===== config.mk =====
export PLATFORM = asap7
export DESIGN_NAME = core_if_fetch_queue
export DESIGN_NICKNAME = d
export VERILOG_FILES = /design/src/rtl/core_defines_pkg.sv /design/src/rtl/core_if_fq_mem.sv /design/src/rtl/core_if_fetch_queue.sv
export SDC_FILE = /design/constraint.sdc
export NUM_CORES = 1
export LEC_CHECK = 0
export ABC_AREA = 1
export BUFFER_PORTS_ARGS = -buffer_cell BUFx2_ASAP7_75t_R
export CAP_MARGIN = 40
export CELL_PAD_IN_SITES_DETAIL_PLACEMENT = 1
export CELL_PAD_IN_SITES_GLOBAL_PLACEMENT = 1
export CORE_AREA = 1 1 20.2 20.4
export CORNER = TC
export DETAILED_ROUTE_END_ITERATION = 12
export DIE_AREA = 0 0 21.2 21.4
export PLACE_DENSITY = 0.84
export RECOVER_POWER = 25
export SLEW_MARGIN = 20
export SYNTH_ARGS = -nofsm -noshare
export SYNTH_HDL_FRONTEND = slang
export SYNTH_SLANG_ARGS = --single-unit

===== constraint.sdc =====
# times in ps, capacitances in fF
create_clock -name clk -period 340 [get_ports clk]
set_input_delay 34 -clock clk [delete_from_list [all_inputs] [get_ports clk]]
set_output_delay 34 -clock clk [all_outputs]
set_load 10 [all_outputs]

===== src/rtl/core_defines_pkg.sv =====
// Core-wide widths and the default fetch-queue depth, shared by the IF/ID blocks.
// The macros are defined once here; the package re-exports them as typed constants.
`ifndef CORE_PC_WIDTH
`define CORE_PC_WIDTH 32
`endif
`ifndef CORE_INST_WIDTH
`define CORE_INST_WIDTH 32
`endif
`ifndef CORE_FQ_DEPTH
`define CORE_FQ_DEPTH 4
`endif

package core_defines;
    localparam int PC_W     = `CORE_PC_WIDTH;
    localparam int INST_W   = `CORE_INST_WIDTH;
    localparam int FQ_DEPTH = `CORE_FQ_DEPTH;

    typedef struct packed {
        logic [PC_W-1:0]   pc;
        logic [INST_W-1:0] inst;
        logic              branch_predict;
    } fq_entry_t;
endpackage


===== src/rtl/core_if_fq_mem.sv =====
// Fetch-queue payload storage: one synchronous write port, one asynchronous read port.
// Contents are deliberately not reset; validity is tracked by the pointers in the top.
module core_if_fq_mem
    import core_defines::*;
#(
    parameter int DEPTH = FQ_DEPTH,
    parameter int AW    = $clog2(DEPTH)
) (
    input  logic          clk,
    input  logic          we,
    input  logic [AW-1:0] waddr,
    input  fq_entry_t     wdata,
    input  logic [AW-1:0] raddr,
    output fq_entry_t     rdata
);

    fq_entry_t mem [DEPTH];

    always_ff @(posedge clk) begin
        if (we) begin
            mem[waddr] <= wdata;
        end
    end

    assign rdata = mem[raddr];

endmodule


===== src/rtl/core_if_fetch_queue.sv =====
// IFU -> IDU fetch queue with valid/ready handshakes on both sides and a commit flush.
// Optional macro CORE_FQ_BYPASS_EN: an empty queue forwards the incoming entry combinationally.
module core_if_fetch_queue
    import core_defines::*;
#(
    parameter int DEPTH = FQ_DEPTH,
    parameter int CNT_W = $clog2(DEPTH) + 1
) (
    input  logic              clk,
    input  logic              rst,
    input  logic              valid_in,
    output logic              ready_in,
    input  logic [PC_W-1:0]   i_pc,
    input  logic [INST_W-1:0] i_inst,
    input  logic              i_branch_predict,
    output logic              valid_out,
    input  logic              ready_out,
    output logic [PC_W-1:0]   o_pc,
    output logic [INST_W-1:0] o_inst,
    output logic              o_branch_predict,
    input  logic              i_pipe_flush_req,
    output logic [CNT_W-1:0]  o_count
);

    localparam int AW = $clog2(DEPTH);
    localparam int PW = AW + 1;

    logic [PW-1:0]    wr_ptr;
    logic [PW-1:0]    rd_ptr;
    logic [CNT_W-1:0] count;
    logic             empty;
    logic             full;
    logic             push;
    logic             pop;
    fq_entry_t        in_entry;
    fq_entry_t        head_entry;
    fq_entry_t        out_entry;

    assign in_entry = '{pc: i_pc, inst: i_inst, branch_predict: i_branch_predict};

    // Extra wrap bit distinguishes full from empty when the index bits match.
    assign empty = (wr_ptr == rd_ptr);
    assign full  = (wr_ptr[AW-1:0] == rd_ptr[AW-1:0]) && (wr_ptr[AW] != rd_ptr[AW]);

    assign ready_in = !rst && !full && !i_pipe_flush_req;

`ifdef CORE_FQ_BYPASS_EN
    logic bypass;

    assign bypass    = empty && !i_pipe_flush_req && !rst;
    assign valid_out = bypass ? valid_in : (!empty && !i_pipe_flush_req && !rst);
    assign out_entry = bypass ? in_entry : head_entry;
    // An entry consumed in the same cycle it arrives never touches the storage.
    assign push      = valid_in && ready_in && !(bypass && ready_out);
    assign pop       = valid_out && ready_out && !bypass;
`else
    assign valid_out = !empty && !i_pipe_flush_req && !rst;
    assign out_entry = head_entry;
    assign push      = valid_in && ready_in;
    assign pop       = valid_out && ready_out;
`endif

    assign o_pc             = out_entry.pc;
    assign o_inst           = out_entry.inst;
    assign o_branch_predict = out_entry.branch_predict;
    assign o_count          = count;

    always_ff @(posedge clk) begin
        if (rst || i_pipe_flush_req) begin
            wr_ptr <= '0;
            rd_ptr <= '0;
            count  <= '0;
        end else begin
            if (push) begin
                wr_ptr <= wr_ptr + PW'(1);
            end
            if (pop) begin
                rd_ptr <= rd_ptr + PW'(1);
            end
            case ({push, pop})
                2'b10:   count <= count + CNT_W'(1);
                2'b01:   count <= count - CNT_W'(1);
                default: count <= count;
            endcase
        end
    end

    core_if_fq_mem #(
        .DEPTH (DEPTH),
        .AW    (AW)
    ) u_mem (
        .clk   (clk),
        .we    (push),
        .waddr (wr_ptr[AW-1:0]),
        .wdata (in_entry),
        .raddr (rd_ptr[AW-1:0]),
        .rdata (head_entry)
    );

endmodule


===== asap7_excerpts/config.mk =====
# Excerpt of asap7/config.mk
# A value set with ?= is a default, which the design's own settings replace.
export DONT_USE_CELLS          = *x1p*_ASAP7* *xp*_ASAP7*
export DONT_USE_CELLS          += SDF* ICG*
export IO_PLACER_H             ?= M4
export IO_PLACER_V             ?= M5
export MIN_ROUTING_LAYER       ?= M2
export MIN_CLK_ROUTING_LAYER   ?= M4
export MAX_ROUTING_LAYER       ?= M7

===== asap7_excerpts/tech.lef =====
# Excerpt of asap7/lef/asap7_tech_1x_201209.lef
LAYER M1
  TYPE ROUTING ;
  DIRECTION VERTICAL ;
  PITCH 0.036 ;
  WIDTH 0.018 ;
END M1
LAYER M2
  TYPE ROUTING ;
  DIRECTION HORIZONTAL ;
  WIDTH 0.018 ;
  PITCH 0.045 0.036 ;
END M2
LAYER M3
  TYPE ROUTING ;
  DIRECTION VERTICAL ;
  PITCH 0.036 ;
  WIDTH 0.018 ;
END M3
LAYER M4
  TYPE ROUTING ;
  DIRECTION HORIZONTAL ;
  PITCH 0.048 ;
  WIDTH 0.024 ;
END M4
LAYER M5
  TYPE ROUTING ;
  DIRECTION VERTICAL ;
  PITCH 0.048 ;
  WIDTH 0.024 ;
END M5
LAYER M6
  TYPE ROUTING ;
  DIRECTION HORIZONTAL ;
  PITCH 0.064 ;
  WIDTH 0.032 ;
END M6
LAYER M7
  TYPE ROUTING ;
  DIRECTION VERTICAL ;
  PITCH 0.064 ;
  WIDTH 0.032 ;
  TYPE ROUTING ;
  DIRECTION VERTICAL ;
END M7
# Excerpt of asap7/lef/asap7sc7p5t_28_R_1x_220121a.lef
SITE asap7sc7p5t
  CLASS CORE ;
  SIZE 0.054 BY 0.270 ;
END asap7sc7p5t

===== asap7_excerpts/setRC.tcl =====
# Excerpt of asap7/setRC.tcl
# Resistance in kohm and capacitance in fF, per um of wire. Final timing uses extracted values instead.
set_layer_rc -layer M2 -resistance 4.62311E-02 -capacitance 1.84542E-01
set_layer_rc -layer M3 -resistance 3.63251E-02 -capacitance 1.53955E-01
set_layer_rc -layer M4 -resistance 2.03083E-02 -capacitance 1.89434E-01
set_layer_rc -layer M5 -resistance 1.93005E-02 -capacitance 1.71593E-01
set_layer_rc -layer M6 -resistance 1.18619E-02 -capacitance 1.76146E-01
set_layer_rc -layer M7 -resistance 1.25311E-02 -capacitance 1.47030E-01
set_wire_rc -signal -resistance 3.23151E-02 -capacitance 1.73323E-01
set_wire_rc -clock -resistance 5.13971E-02 -capacitance 1.44549E-01

===== asap7_excerpts/cells.lib =====
/* Excerpt of the cell library that the flow read, with its values unchanged. Cells: for some kinds
   of gate, the type with the most total area after synthesis (run 1). It also covers part of the
   worst setup path after layout (run 1). Delay tables are given for some arcs of that path. All
   files have the units and conditions of the first. Everything else is left out. */
/* asap7/lib/NLDM/asap7sc7p5t_AO_RVT_TT_nldm_211120.lib.gz */
library (asap7sc7p5t_AO_RVT_TT_nldm_211120) {
  delay_model : table_lookup;
  capacitive_load_unit (1,ff);
  leakage_power_unit : "1pW";
  time_unit : "1ps";
  voltage_unit : "1V";
  nom_temperature : 25;
  nom_voltage : 0.7;
  operating_conditions (PVT_0P7V_25C) {
    process : 1;
    temperature : 25;
    voltage : 0.7;
  }
  lu_table_template (delay_template_7x7_x1) {
    variable_1 : input_net_transition;
    variable_2 : total_output_net_capacitance;
  }
  cell (AO21x1_ASAP7_75t_R) {
    area : 0.08748;
    pin (Y) {
      direction : output;
      function : "(A1 * A2) + (B)";
      timing () {
        related_pin : "A1";
        timing_sense : positive_unate;
        timing_type : combinational;
        cell_fall (delay_template_7x7_x1) {
          index_1 ("5, 10, 20, 40, 80, 160, 320");
          index_2 ("0.72, 1.44, 2.88, 5.76, 11.52, 23.04, 46.08");
          values ( \
            "19.7031, 22.7409, 27.9998, 37.6705, 56.4655, 93.8288, 168.438", \
            "21.1685, 24.2102, 29.479, 39.152, 57.9507, 95.3155, 169.927", \
            "24.4273, 27.4572, 32.7291, 42.4191, 61.2048, 98.5724, 173.187", \
            "29.9196, 33.0527, 38.3962, 48.1216, 66.9248, 104.294, 178.916", \
            "37.4254, 40.6912, 46.1233, 55.9614, 74.99, 112.415, 187.007", \
            "47.9508, 51.4268, 57.055, 66.9553, 86.0345, 123.617, 198.318", \
            "62.997, 66.9094, 72.9047, 83.1086, 101.932, 139.464, 214.216" \
          );
        }
      }
    }
    pin (A1) {
      direction : input;
      capacitance : 0.556025;
    }
    pin (A2) {
      direction : input;
      capacitance : 0.57002;
    }
    pin (B) {
      direction : input;
      capacitance : 0.570737;
    }
  }
}
/* asap7/lib/NLDM/asap7sc7p5t_INVBUF_RVT_TT_nldm_220122.lib.gz */
library (asap7sc7p5t_INVBUF_RVT_TT_nldm_211120) {
  lu_table_template (delay_template_7x7_x1) {
    variable_1 : input_net_transition;
    variable_2 : total_output_net_capacitance;
  }
  cell (BUFx12f_ASAP7_75t_R) {
    area : 0.26244;
    pin (Y) {
      direction : output;
      function : "A";
      timing () {
        related_pin : "A";
        timing_sense : positive_unate;
        timing_type : combinational;
        cell_fall (delay_template_7x7_x1) {
          index_1 ("5, 10, 20, 40, 80, 160, 320");
          index_2 ("5.76, 11.52, 23.04, 46.08, 92.16, 184.32, 368.64");
          values ( \
            "16.2531, 18.6136, 22.5512, 29.5339, 42.7988, 68.9533, 121.104", \
            "18.1214, 20.4883, 24.4453, 31.4325, 44.7167, 70.8636, 122.995", \
            "21.6225, 23.9807, 27.9103, 34.9016, 48.1752, 74.3416, 126.496", \
            "27.5888, 30.0249, 34.0631, 41.1239, 54.4568, 80.5981, 132.747", \
            "35.7581, 38.3931, 42.6129, 49.87, 63.2443, 89.4197, 141.538", \
            "46.9161, 49.8208, 54.4359, 61.9201, 75.4442, 101.596, 153.748", \
            "62.2664, 65.6266, 70.7808, 78.7848, 92.6449, 118.666, 170.649" \
          );
        }
      }
    }
    pin (A) {
      direction : input;
      capacitance : 2.34288;
    }
  }
}
/* asap7/lib/NLDM/asap7sc7p5t_OA_RVT_TT_nldm_211120.lib.gz */
library (asap7sc7p5t_OA_RVT_TT_nldm_211120) {
  cell (OA21x2_ASAP7_75t_R) {
    area : 0.10206;
    leakage_power () {
      value : 177.822;
    }
    pin (Y) {
      direction : output;
      function : "(A1 * B) + (A2 * B)";
    }
    pin (A1) {
      direction : input;
      capacitance : 0.554684;
    }
    pin (A2) {
      direction : input;
      capacitance : 0.584891;
    }
    pin (B) {
      direction : input;
      capacitance : 0.572654;
    }
  }
}
/* asap7/lib/NLDM/asap7sc7p5t_SEQ_RVT_TT_nldm_220123.lib */
library (asap7sc7p5t_SEQ_RVT_TT_nldm_220123) {
  cell (DFFHQNx1_ASAP7_75t_R) {
    area : 0.2916;
    leakage_power () {
      value : 229.737;
    }
    pin (QN) {
      direction : output;
      function : "IQN";
    }
    pin (CLK) {
      direction : input;
      capacitance : 0.474736;
    }
    pin (D) {
      direction : input;
      capacitance : 0.558822;
    }
    ff (IQN,IQNN) {
      clocked_on : "CLK";
      next_state : "!D";
    }
  }
}
/* asap7/lib/NLDM/asap7sc7p5t_SIMPLE_RVT_TT_nldm_211120.lib.gz */
library (asap7sc7p5t_SIMPLE_RVT_TT_nldm_211120) {
  lu_table_template (delay_template_7x7_x1) {
    variable_1 : input_net_transition;
    variable_2 : total_output_net_capacitance;
  }
  cell (NAND2x1_ASAP7_75t_R) {
    area : 0.08748;
    leakage_power () {
      value : 91.2355;
    }
    pin (Y) {
      direction : output;
      function : "(!A) + (!B)";
      timing () {
        related_pin : "B";
        timing_sense : negative_unate;
        timing_type : combinational;
        cell_rise (delay_template_7x7_x1) {
          index_1 ("5, 10, 20, 40, 80, 160, 320");
          index_2 ("0.72, 1.44, 2.88, 5.76, 11.52, 23.04, 46.08");
          values ( \
            "8.419, 11.4826, 17.3441, 28.825, 51.5979, 97.0323, 187.847", \
            "10.162, 13.1686, 19.0423, 30.5922, 53.3917, 98.8044, 189.635", \
            "13.3084, 16.7799, 22.6515, 34.1504, 57.0868, 102.469, 193.251", \
            "17.7759, 22.5123, 29.8862, 41.8162, 64.6018, 110.272, 200.694", \
            "24.1527, 30.6965, 40.686, 55.8825, 79.3889, 124.63, 215.237", \
            "33.4962, 42.2914, 56.0224, 77.1194, 108.249, 155.287, 246.146", \
            "47.5216, 58.9688, 78.0247, 106.629, 149.89, 212.137, 307.112" \
          );
        }
      }
    }
    pin (A) {
      direction : input;
      capacitance : 0.990183;
    }
    pin (B) {
      direction : input;
      capacitance : 0.990331;
    }
  }
}

* Use of the excerpt's cells after synthesis (run 1)
** Cells by type
- DFFHQNx1 :: number 271, total area 79.024 sq um
- NAND2x1 :: number 336, total area 29.393 sq um
- OA21x2 :: number 261, total area 26.638 sq um
- AO21x1 :: number 264, total area 23.095 sq um
- other types (17) :: number 149, total area 13.035 sq um
- total :: number 1281, total area 171.184 sq um

* Slew, load and delay along the final worst setup path (run 1)
Extracted parasitics: loads include the wires, and delays are computed at the effective capacitance, not at the whole load.
** Start of the path
- Path kind :: register -> output
- Launch clock arrival :: 92.1 ps
** Arcs
- DFFHQNx3 :: pins CLK to QN, transitions rise to fall, wire delay to the input 0.0 ps, input transition 14.3 ps, load 2.59 fF, arc delay 72.7 ps, output arrival 164.8 ps
- BUFx6f :: pins A to Y, transitions fall to fall, wire delay to the input 0.2 ps, input transition 30.7 ps, load 7.10 fF, arc delay 27.4 ps, output arrival 192.3 ps
- BUFx12f :: pins A to Y, transitions fall to fall, wire delay to the input 0.6 ps, input transition 14.0 ps, load 11.25 fF, arc delay 19.8 ps, output arrival 212.7 ps
- BUFx16f :: pins A to Y, transitions fall to fall, wire delay to the input 3.9 ps, input transition 18.2 ps, load 10.13 fF, arc delay 24.4 ps, output arrival 240.9 ps
- AO21x1 :: pins A1 to Y, transitions fall to fall, wire delay to the input 2.0 ps, input transition 13.3 ps, load 1.12 fF, arc delay 23.9 ps, output arrival 266.8 ps
- AO21x1 :: pins B to Y, transitions fall to fall, wire delay to the input 0.1 ps, input transition 13.6 ps, load 1.29 fF, arc delay 25.3 ps, output arrival 292.3 ps
- NAND2x1 :: pins B to Y, transitions fall to rise, wire delay to the input 0.1 ps, input transition 14.0 ps, load 2.28 fF, arc delay 17.8 ps, output arrival 310.2 ps
- BUFx6f :: pins A to Y, transitions rise to rise, wire delay to the input 0.7 ps, input transition 27.4 ps, load 10.62 fF, arc delay 26.4 ps, output arrival 337.4 ps
** End of the path
- Arrival :: 339.6 ps
- Data required time :: 306.0 ps
- Slack :: -33.6 ps

==> results of run 1 <==
==> routing by layer <==
metal,vias to the layer above,share of wire (%)
M2,7141,38
M1,4952,-
M4,123,8.2
M6,0,0
M3,646,51
M7,-,0
M5,0,2.6
==> worst paths after layout <==
check                              from                    endpoint  slack, ps  depth (start not counted)
min reg2reg  u_mem.mem[3][63]$_DFFE_PP_  u_mem.mem[3][63]$_DFFE_PP_         65                          2
max                           flip-flop                    o_pc[31]        -34                          7
max reg2reg      rd_ptr[1]$_SDFFE_PP0P_  u_mem.mem[3][35]$_DFFE_PP_        -12                         10
min                          i_inst[20]  u_mem.mem[3][21]$_DFFE_PP_          5                          4
==> through the flow <==
step | util [%] | area [um^2] | hold slack (ps) | total power (uW) | std cells
floorplan | - | 176 | 44.8 | 1520 | 1281
global placement | 49.9 | 183 | 64.5 | 1610 | 1504
detailed placement | 49.9 | 183 | 64.7 | 1610 | 1504
CTS | 58.2 | 214 | 0.0478 | 2470 | 1747
global route | 58.8 | 216 | 0.0674 | 2540 | 1776
finish | 58.8 | 216 | 4.88 | 2480 | 1776
==> cells by family (layout without fill, tap and decap cells) <==
logic type,after synthesis,count (layout),share of synthesized area (%)
simple gates,356,356,18.4
buf+inv,111,464,4.99
flops,271,271,46.2
compound gates,537,537,29.9
xor+xnor,6,6,0.579
==> flip-flops by register name (all words and copies together), names as in the netlist, named ones only <==
register / cells
o_count: 3
rd_ptr: 3
u_mem.mem: 260
wr_ptr: 3
==> repair_timing <==
item / CTS / global route
cloned: 15 / 2
setup buffers: 9 / 10
setup endpoints to repair: 65 / 113
pin swaps: 58 / 31
hold endpoints to repair: 271 / 48
resized for setup: 243 / 10
hold buffers: 160 / 17
==> worst min-delay path, delay by kind of cell <==
kind	cells	cell delay, ps
AO/OA/AOI/OAI	1	24
buffers and inverters	3	52
==> power groups by stage <==
| stage | registers, uW | logic [uW] | clock network (uW) |
|---|---|---|---|
| 6_report | 1100 | 586 | 793 |
| 5_1_grt | 1110 | 607 | 828 |
| 4_1_cts | 1100 | 580 | 792 |
| 3_5_place_dp | 1130 | 482 | 0 |
| 3_3_place_gp | 1130 | 479 | 0 |
| 2_1_floorplan | 1120 | 395 | 0 |
==> area by class of cell <==
| cell class | count | area, um^2 |
|---|---|---|
| repair inverters | 1 | 0.0875 |
| repair buffers | 391 | 39.9 |
| multi-input cells | 899 | 83.8 |
| flip-flops and latches | 271 | 79.1 |
| fillers | 2561 | 151 |
| inverters | 13 | 0.744 |
| clock inverters | 2 | 0.146 |
| well taps | 142 | 4.14 |
| clock buffers | 57 | 8.31 |
==> placed cells by master, fill, tap and decap left out <==
master,netlist,routed
INVx1,12,10
BUFx2,72,264
XOR2x2,1,1
XOR2x1,2,2
BUFx16f,0,3
BUFx8,0,34
AND3x1,4,4
XNOR2x2,3,3
DFFHQNx3,0,1
BUFx12f,0,15
NAND2x2,2,7
NAND2x1,336,331
BUFx10,0,4
INVx3,0,2
AOI211x1,1,1
AND2x2,2,2
INVx11,0,1
NOR2x2,3,1
BUFx4f,13,11
AO21x1,264,264
INVx4,0,1
NOR2x1,9,11
DFFHQNx1,271,267
BUFx3,12,24
BUFx4,0,5
INVx2,1,2
OA21x2,261,261
BUFx6f,1,86
BUFx24,0,2
AOI21x1,4,4
DFFHQNx2,0,3
OAI21x1,7,7
==> key figures, run 1 <==
Synthesis
  • Count of cell types in the netlist: 21
  • Area leader, netlist: DFFHQNx1
  • Post-synthesis sequential area ratio: 46.2%
  • Synth area leaders: DFFHQNx1, NAND2x1, OA21x2
  • Most frequent cell after synthesis: NAND2x1
  • FFs w/ async S/R, synth: 0%
  • Synth warnings: 1
  • Syn Nets: 1351
  • Number of synthesized register bits: 271
  • Top_reg_cell synth: DFFHQNx1
  • Top cells by count, synth: NAND2x1, DFFHQNx1, AO21x1, OA21x2, BUFx2
  • Mapped Cells: 1281
  • Cell Area, Synth: 171 um^2
  • Area share of the leading cell type in the synthesized netlist: 46.2%
  • Syn avg cell area: 0.134 um^2

Timing
  • Setup violators final: 106
  • Setup_tns: -1845 ps
  • F_max: 2.68 GHz
  • Relative slew slack: 51.4%
  • Clock Skews: 6.74 ps
  • Tcrit/Tclk final: 110%
  • Worst Slack Setup Final: -33.6 ps
  • Final Hold Fails: 0
  • RSZ-0062 raised after global routing: true
  • Final max-slew violation count: 0
  • Final Critical Period: 374 ps
  • Worst-margin pin slew: 155 ps

Worst setup path
  • CP bufs+invs: 4
  • CP endpoint kind: output pin
  • CP delay by family, top: buffers and inverters
  • Slowest CP cell: DFFHQNx3
  • CP Max Fanout: 8
  • Startpoint types: flip-flop
  • Crit Path Class: flip-flop to output pin
  • Worst path cell trace: BUFx6f -> BUFx12f -> BUFx16f -> AO21x1 -> AO21x1 -> NAND2x1 -> BUFx6f
  • Worst EP required: 306 ps
  • CP Data Arrival Time: 340 ps
  • Slowest stage delay, CP: 73 ps

Routing
  • Drt first-iter violations: 213
  • Post-route DRC: 0
  • Pre-antenna DRT Iters: 4
  • DR vias/cell: 7.24
  • DRT antenna net count: 0
  • DR vias: 12900
  • M3 wire len: 2290 um
  • Routed M2 length: 1690 um
  • Total wire length: 4460 um
  • Routed WL per cell: 2.51 um
  • Routed wire length on M4: 367 um

Pwr
  • Logic gate share of total power: 23.6%
  • Switch Pwr: 691 uW
  • Worst vdd ir: 3.25 mV
  • Net Sw Frac: 27.9%
  • Power per cell area: 11500 nW/um^2
  • Leakage: 0.235 uW
  • Share of power burned in the clock network: 32.0%
  • P_int: 1790 uW
  • Sequential share of power: 44.4%

Global route
  • M3 Use GR: 24.4%
  • Gr usage total: 11.4%
  • Vias in the first global route: 12600
  • First-pass GRT wire length: 6690 um
  • Largest net degree at the start of global routing: 71
  • Grt peak-use layer: M2
  • Routing usage on M2: 25.5%
  • M4 Track Usage GR: 2.80%
  • Grt total ovfl: 0

Floorplan
  • Die X-Extent: 21.2 um
  • Core area: 367 um^2
  • IO Pins: 140
  • Die area: 454 um^2
  • Die height: 21.4 um
  • Initial Util: 46.6%
  • Row Count: 71

Place
  • GPL Wtd Cong: 0.531
  • Port Buffers: 139
  • Dpl ws: 7.24 ps
  • Hpwl dp: 2260 um

Flow run
  • Max_cap viols: 0

Clocking
  • CTS tree: built
  • CTS root buf: BUFx4
  • CTS Buffer Depth: 3
  • Clock slew at reported path FFs: 15 ps
  • H-tree depth: 2
  • Cts bufs inserted: 34
  • Sink Count: 271
  • Worst skew pair latency: 93 ps

Hold path
  • Min-Delay Path Class: input pin to flip-flop

Cells and area
  • Area growth syn-to-layout: 26.3%
  • Final-stage net count: 1681
  • Share of cells above drive strength 1: 44.9%
  • ANT cells: 0

Status
  • Failing checks: setup timing
  • Status: complete, but fails checks
Power figures use the tool's default switching activity.
==> inputs of run 2 (changes only) <==
Settings changed: BUFFER_PORTS_ARGS -buffer_cell BUFx2_ASAP7_75t_R to not set, CORE_AREA 1 1 20.2 20.4 to 1 1 19.7 19.9, DIE_AREA 0 0 21.2 21.4 to 0 0 20.7 20.9, DONT_BUFFER_PORTS set to 1, PLACE_DENSITY 0.84 to 0.83.
==> run 2 against run 1 <==
Effect of this change: the flow still finishes with violations (setup timing); non-clock buffer count increased by 37; die area decreased by 4.6%; register-to-register slack got worse by 16 ps; sequential share of layout area decreased by 0.44 points; final area increased by 1.2%; routed wire length increased by 7.6%; maximum frequency increased by 0.10%; setup slack improved by 0.37 ps; total power increased by 4.1%; first-iteration DRC count increased by 6.1%; critical path type unchanged; largest cell class unchanged.
==> key figures, run 2 (synthesis gave the netlist of run 1 again) <==
Status
  • Status: complete, but fails checks
  • Failing checks: setup timing

Floorplan
  • Die height: 20.9 um (-2.3%)
  • IO Pins: 140 (unchanged)
  • Core area: 347 um^2 (-5.6%)
  • Die X-Extent: 20.7 um (-2.4%)
  • Row Count: 69 (-2.8%)
  • Initial Util: 49.3% (+2.7 points)
  • Die area: 433 um^2 (-4.6%)

Hold path
  • Min-Delay Path Class: input pin to flip-flop
  • Worst Hold Path Cells: 4 (unchanged)

Global route
  • Grt total ovfl: 0 (unchanged)
  • Gr usage total: 12.0% (+0.69 points)
  • Routing usage on M2: 26.1% (+0.59 points)
  • Grt peak-use layer: M3
  • M3 Use GR: 27.2% (+2.8 points)
  • First-pass GRT wire length: 6810 um (+1.8%)
  • Vias in the first global route: 12900 (+2.0%)
  • M4 Track Usage GR: 2.52% (-0.28 points)
  • Largest net degree at the start of global routing: 69 (-2.8%)

Routing
  • Routed M2 length: 1680 um (-0.47%)
  • Routed wire length on M4: 443 um (+21%)
  • Total wire length: 4800 um (+7.6%)
  • Post-route DRC: 0 (unchanged)
  • M3 wire len: 2560 um (+12%)
  • Drt first-iter violations: 226 (+6.1%)
  • Routed WL per cell: 2.65 um (+5.5%)
  • DR vias: 13300 (+3.3%)
  • DR vias/cell: 7.34 (+1.3%)
  • Pre-antenna DRT Iters: 4 (unchanged)
  • DRT antenna net count: 0 (unchanged)

Timing
  • Tcrit/Tclk final: 110% (about the same)
  • RSZ-0062 raised after global routing: true
  • Final Hold Fails: 0 (unchanged)
  • Worst-margin pin slew: 129 ps (-25.9 ps)
  • Setup_tns: -3053 ps (-1208 ps)
  • Setup violators final: 185 (+75%)
  • F_max: 2.68 GHz (+0.10%)
  • Clock Skews: 6.62 ps (-0.118 ps)
  • Worst Slack Setup Final: -33.2 ps (+0.372 ps)
  • Final Critical Period: 373 ps (-0.372 ps)
  • Final max-slew violation count: 0 (unchanged)
  • Relative slew slack: 59.6% (+8.1 points)

Cells and area
  • Area growth syn-to-layout: 27.9%
  • Max FFs per register: 260 (unchanged)
  • Commonest non-fill, non-tap cell in the layout: BUFx2
  • Final-stage net count: 1717 (+2.1%)
  • ANT cells: 0 (unchanged)
  • Most frequent cells in the layout: BUFx2, NAND2x1, DFFHQNx1, AO21x1, OA21x2
  • Share of cells above drive strength 1: 46.6% (+1.7 points)
  • Design area: 219 um^2 (+1.2%)
  • Largest register by flop count: u_mem.mem
  • Final Instance Count excl. Fillers: 1811 (+2.0%)

Clocking
  • CTS root buf: BUFx4
  • Worst skew pair latency: 94 ps (about the same)
  • Cts bufs inserted: 34 (unchanged)
  • H-tree depth: 2 (unchanged)
  • Clock slew at reported path FFs: 16 ps (about the same)
  • CTS tree: built
  • CTS Buffer Depth: 3 (unchanged)
  • Sink Count: 271 (unchanged)

Worst setup path
  • Startpoint types: flip-flop
  • CP Data Arrival Time: 339 ps (about the same)
  • CP endpoint kind: output pin
  • Reg2reg start: wr_ptr[1]$_SDFFE_PP0P_
  • Worst r2r path cells: 9 (-1)
  • RR Endpoint: u_mem.mem[3][57]$_DFFE_PP_
  • Setup crit end: o_pc[22]
  • Worst EP required: 306 ps (about the same)
  • CP Max Fanout: 11 (+3)
  • R2R setup slack: -28 ps (-16 ps)
  • Crit Path Class: flip-flop to output pin

Flow run
  • Max_cap viols: 0 (unchanged)

Place
  • Port Buffers: 0 (-100%)
  • Dpl cell area: 182 um^2 (-0.96%)
  • Cells after DPL: 1410 (-6.3%)
  • GPL Wtd Cong: 0.537 (+1.0%)
  • Hpwl dp: 2030 um (-10%)
  • Dpl ws: 5.61 ps (-1.63 ps)

Pwr
  • Power per cell area: 11800 nW/um^2 (+2.8%)
  • Design Power: 2580 uW (+4.1%)
  • Worst vdd ir: 3.49 mV (+7.4%)
  • Leakage: 0.234 uW (-0.22%)
==> run 2: cell types whose count changed in the layout (fill, tap and decap cells not counted), moves of 6 or more <==
cell     previous run  this run
BUFx12f            15         5
BUFx2             264       326
BUFx3              24        18
BUFx6f             86        72
NAND2x1           331       325
NAND2x2             7        13
==> run 2: metal layers <==
metal	part of all wire (%)	vias to the layer above
M7	0	-
M6	0	0
M5	2.4	0
M4	9.2	124
M3	53	771
M2	35	7365
M1	-	5027
==> run 2: worst min path at each step <==
stage          slack (ps)             start                    endpoint
6_report                5        i_inst[28]  u_mem.mem[3][29]$_DFFE_PP_
3_5_place_dp           45         i_inst[7]   u_mem.mem[1][8]$_DFFE_PP_
5_1_grt               0.2           i_pc[8]  u_mem.mem[1][41]$_DFFE_PP_
2_1_floorplan          45  i_branch_predict   u_mem.mem[0][0]$_DFFE_PP_
3_3_place_gp           45          i_pc[22]  u_mem.mem[1][55]$_DFFE_PP_
4_1_cts               -18  i_pipe_flush_req      wr_ptr[0]$_SDFFE_PP0P_
==> run 2: worst max-delay path: stages, from the launching register on <==
cell	delay [ps]
DFFHQNx3	74
BUFx6f	27
INVx8	13
BUFx6f	28
AO21x1	26
AO21x1	27
NAND2x1	15
BUFx6f	24
==> run 2: power breakdown <==
part | total, uW | leakage (uW) | internal, uW | switching (uW)
Sequential | 1100 | 0.0591 | 1050 | 51.6
Combinational | 617 | 0.163 | 308 | 309
Clock | 861 | 0.0123 | 508 | 353
Total | 2580 | 0.234 | 1870 | 714
==> run 2: stage by stage <==
stage	hold slack, ps	utilization, %
finish	4.68	63.1
global route	0.164	63.1
CTS	-17.7	61.5
detailed placement	45.2	52.3
global placement	45.1	52.3
floorplan	44.8	-
==> run 2: what timing repair did <==
item,4_1_cts,5_1_grt
gates cloned,2,12
pin swaps,6,34
hold buffers,298,11
endpoints found under the hold margin,271,27
resized for setup,11,35
endpoints found under the setup margin,65,198
setup buffers,1,15
==> run 2: cell type report <==
cell class	instances	area, um^2
inverters	13	0.700
repair buffers	428	41.6
well taps	138	4.02
fillers	2444	128
clock buffers	62	9.29
multi-input cells	899	84.2
flip-flops and latches	271	79.1
==> inputs of run 3 (changes only) <==
Settings changed: GPL_TIMING_DRIVEN set to 0.
Clock period 340 ps to 360 ps, I/O delays scaled along.
==> run 3 against run 2 <==
Effect of this change: the flow still finishes with violations (setup timing); sequential power shrank 5%; final area grew 2.5%; clock skew shrank 0.57 ps; highest routed layer unchanged; non-clock buffer count shrank 57; flip-flop and latch count is the same; setup slack gained 24 ps.
==> key figures, run 3 (synthesis gave the netlist of run 1 again) <==
Global route
  • Largest net degree at the start of global routing: 11 (-84%)
  • First-pass GRT wire length: 6580 um (-3.3%)
  • Gr usage total: 11.8% (-0.21 points)
  • M3 Use GR: 25.2% (-2.0 points)
  • Routing usage on M2: 26.5% (+0.37 points)
  • Grt total ovfl: 0 (unchanged)
  • M4 Track Usage GR: 3.33% (+0.81 points)
  • Vias in the first global route: 12400 (-3.4%)
  • Grt peak-use layer: M2

Pwr
  • Worst vdd ir: 3.08 mV (-12%)
  • Power per cell area: 10100 nW/um^2 (-14%)
  • Leakage: 0.265 uW (+13%)

Routing
  • DR vias: 13200 (-0.47%)
  • Routed wire length on M4: 456 um (+2.9%)
  • Routed WL per cell: 2.81 um (+5.9%)
  • DRT antenna net count: 0 (unchanged)
  • Total wire length: 4910 um (+2.2%)
  • M3 wire len: 2520 um (-1.6%)
  • Routed M2 length: 1780 um (+5.7%)
  • DR vias/cell: 7.57 (+3.2%)
  • Pre-antenna DRT Iters: 4 (unchanged)
  • Drt first-iter violations: 186 (-18%)
  • Post-route DRC: 0 (unchanged)

Clocking
  • Clock slew at reported path FFs: 16 ps (about the same)
  • CTS Buffer Depth: 3 (unchanged)
  • H-tree depth: 2 (unchanged)
  • Sink Count: 271 (unchanged)
  • CTS root buf: BUFx4
  • Cts bufs inserted: 35 (+2.9%)
  • Worst skew pair latency: 92 ps (about the same)
  • CTS tree: built

Timing
  • F_max: 2.71 GHz
  • Final max-slew violation count: 0 (unchanged)
  • RSZ-0062 raised after global routing: true
  • Setup_tns: -688 ps (+2365 ps)
  • Setup violators final: 187 (+1.1%)
  • Worst Slack Setup Final: -9.31 ps (+23.9 ps)
  • Final Critical Period: 369 ps
  • Worst-margin pin slew: 132 ps (+2.23 ps)
  • Final hold slack: 5.57 ps (+0.887 ps)
  • Relative slew slack: 58.9% (-0.70 points)
  • Tcrit/Tclk final: 103%
  • Clock Skews: 6.05 ps (-0.565 ps)
  • Final Hold Fails: 0 (unchanged)

Flow run
  • Max_cap viols: 0 (unchanged)

Worst setup path
  • Slowest stage delay, CP: 65 ps (-9 ps)
  • CP delay by family, top: simple AND/OR/NAND/NOR gates
  • Cell mode on critical path: BUFx6f
  • Startpoint types: flip-flop
  • CP bufs+invs: 3 (-1)
  • CP Data Arrival Time: 447 ps (+108 ps)
  • Worst path cell trace: XOR2x1 -> NOR2x1 -> AOI21x1 -> NAND2x2 -> NOR2x2 -> NAND2x2 -> BUFx6f -> BUFx6f -> BUFx6f -> OA21x2
  • Slowest CP cell: DFFHQNx2
  • WP depth: 10 (+3)
  • CP Max Fanout: 8 (-3)
  • Worst r2r path cells: 10 (+1)
  • CP endpoint kind: flip-flop
  • Worst EP required: 438 ps (+132 ps)
  • Crit Path Class: flip-flop to flip-flop

Floorplan
  • Row Count: 69 (unchanged)
  • Die area: 433 um^2 (unchanged)
  • Die height: 20.9 um (unchanged)
  • IO Pins: 140 (unchanged)
  • Initial Util: 49.3% (unchanged)
  • Core area: 347 um^2 (unchanged)
  • Die X-Extent: 20.7 um (unchanged)

Cells and area
  • Commonest non-fill, non-tap cell in the layout: DFFHQNx1
  • ANT cells: 0 (unchanged)
  • Sequential standard cell area: 79.1 um^2 (about the same)
  • Share of cells above drive strength 1: 50.2% (+3.6 points)
  • Max FFs per register: 260 (unchanged)
  • Final-stage net count: 1661 (-3.3%)
  • Most frequent cells in the layout: DFFHQNx1, AO21x1, OA21x2, BUFx2, NAND2x1
  • Fill cells: 2403 (-1.7%)
  • Largest register by flop count: u_mem.mem
  • Area growth syn-to-layout: 31.1%
  • Post-Route Utilization: 64.7% (+1.6 points)
  • Design area: 224 um^2 (+2.5%)
  • Area of the multi-input gates: 89.7 um^2 (+6.5%)

Place
  • GPL Wtd Cong: 0.551 (+2.7%)
  • Dpl ws: -62.6 ps (-68.2 ps)
  • Port Buffers: 0 (unchanged)
  • Dpl cell area: 175 um^2 (-3.3%)
  • Hpwl dp: 2640 um (+30%)

Status
  • Status: complete, but fails checks
  • Failing checks: setup timing

Hold path
  • Worst Hold Path Cells: 4 (unchanged)
  • Min-Delay Path Class: input pin to flip-flop
run 3: through the flow:
step / std cells / total power (uW)
floorplan: 1281 / 1430
global placement: 1419 / 1450
detailed placement: 1419 / 1460
CTS: 1689 / 2230
global route: 1747 / 2320
finish: 1747 / 2270
run 3: report_power, final:
part	switching, uW	internal [uW]
sequential	50.0	996
clock	321	411
combinational	280	210
total	650	1620
run 3: worst min-delay path, delay by kind of cell:
family	cells	cell delay (ps)
buffers and inverters	3	53
AOI/OAI and AO/OA	1	24
run 3: worst paths after layout:
path                                                 start                    endpoint  slack [ps]
worst min-delay path                               i_pc[8]  u_mem.mem[3][41]$_DFFE_PP_           6
worst max register to register      wr_ptr[1]$_SDFFE_PP0P_  u_mem.mem[2][51]$_DFFE_PP_          -9
worst min register to register  u_mem.mem[3][58]$_DFFE_PP_  u_mem.mem[3][58]$_DFFE_PP_          65
worst max-delay path                wr_ptr[1]$_SDFFE_PP0P_  u_mem.mem[2][51]$_DFFE_PP_          -9
run 3: timing repair:
| action | CTS | global route |
|---|---|---|
| gates resized for setup | 125 | 282 |
| endpoints found under the hold margin | 271 | 9 |
| setup buffers | 11 | 18 |
| gates cloned | 0 | 35 |
| pin swaps | 49 | 65 |
| hold buffers | 204 | 5 |
| endpoints found under the setup margin | 327 | 319 |
run 3: cell type report:
| cell class | instances | share of cell area [%] |
|---|---|---|
| plain buffers | 98 | 7.52 |
| clock buffers | 55 | 3.58 |
| inverters | 13 | 0.266 |
| multi-input cells | 899 | 39.9 |
| flip-flops and latches | 271 | 35.2 |
| well taps | 138 | 1.79 |
| repair buffers | 273 | 11.7 |
run 3: layer usage:
metal / share of wire [%] / vias up
M7: 0 / -
M6: 0 / 0
M5: 3.0 / 0
M4: 9.3 / 149
M3: 51 / 765
M2: 36 / 7404
M1: - / 4907
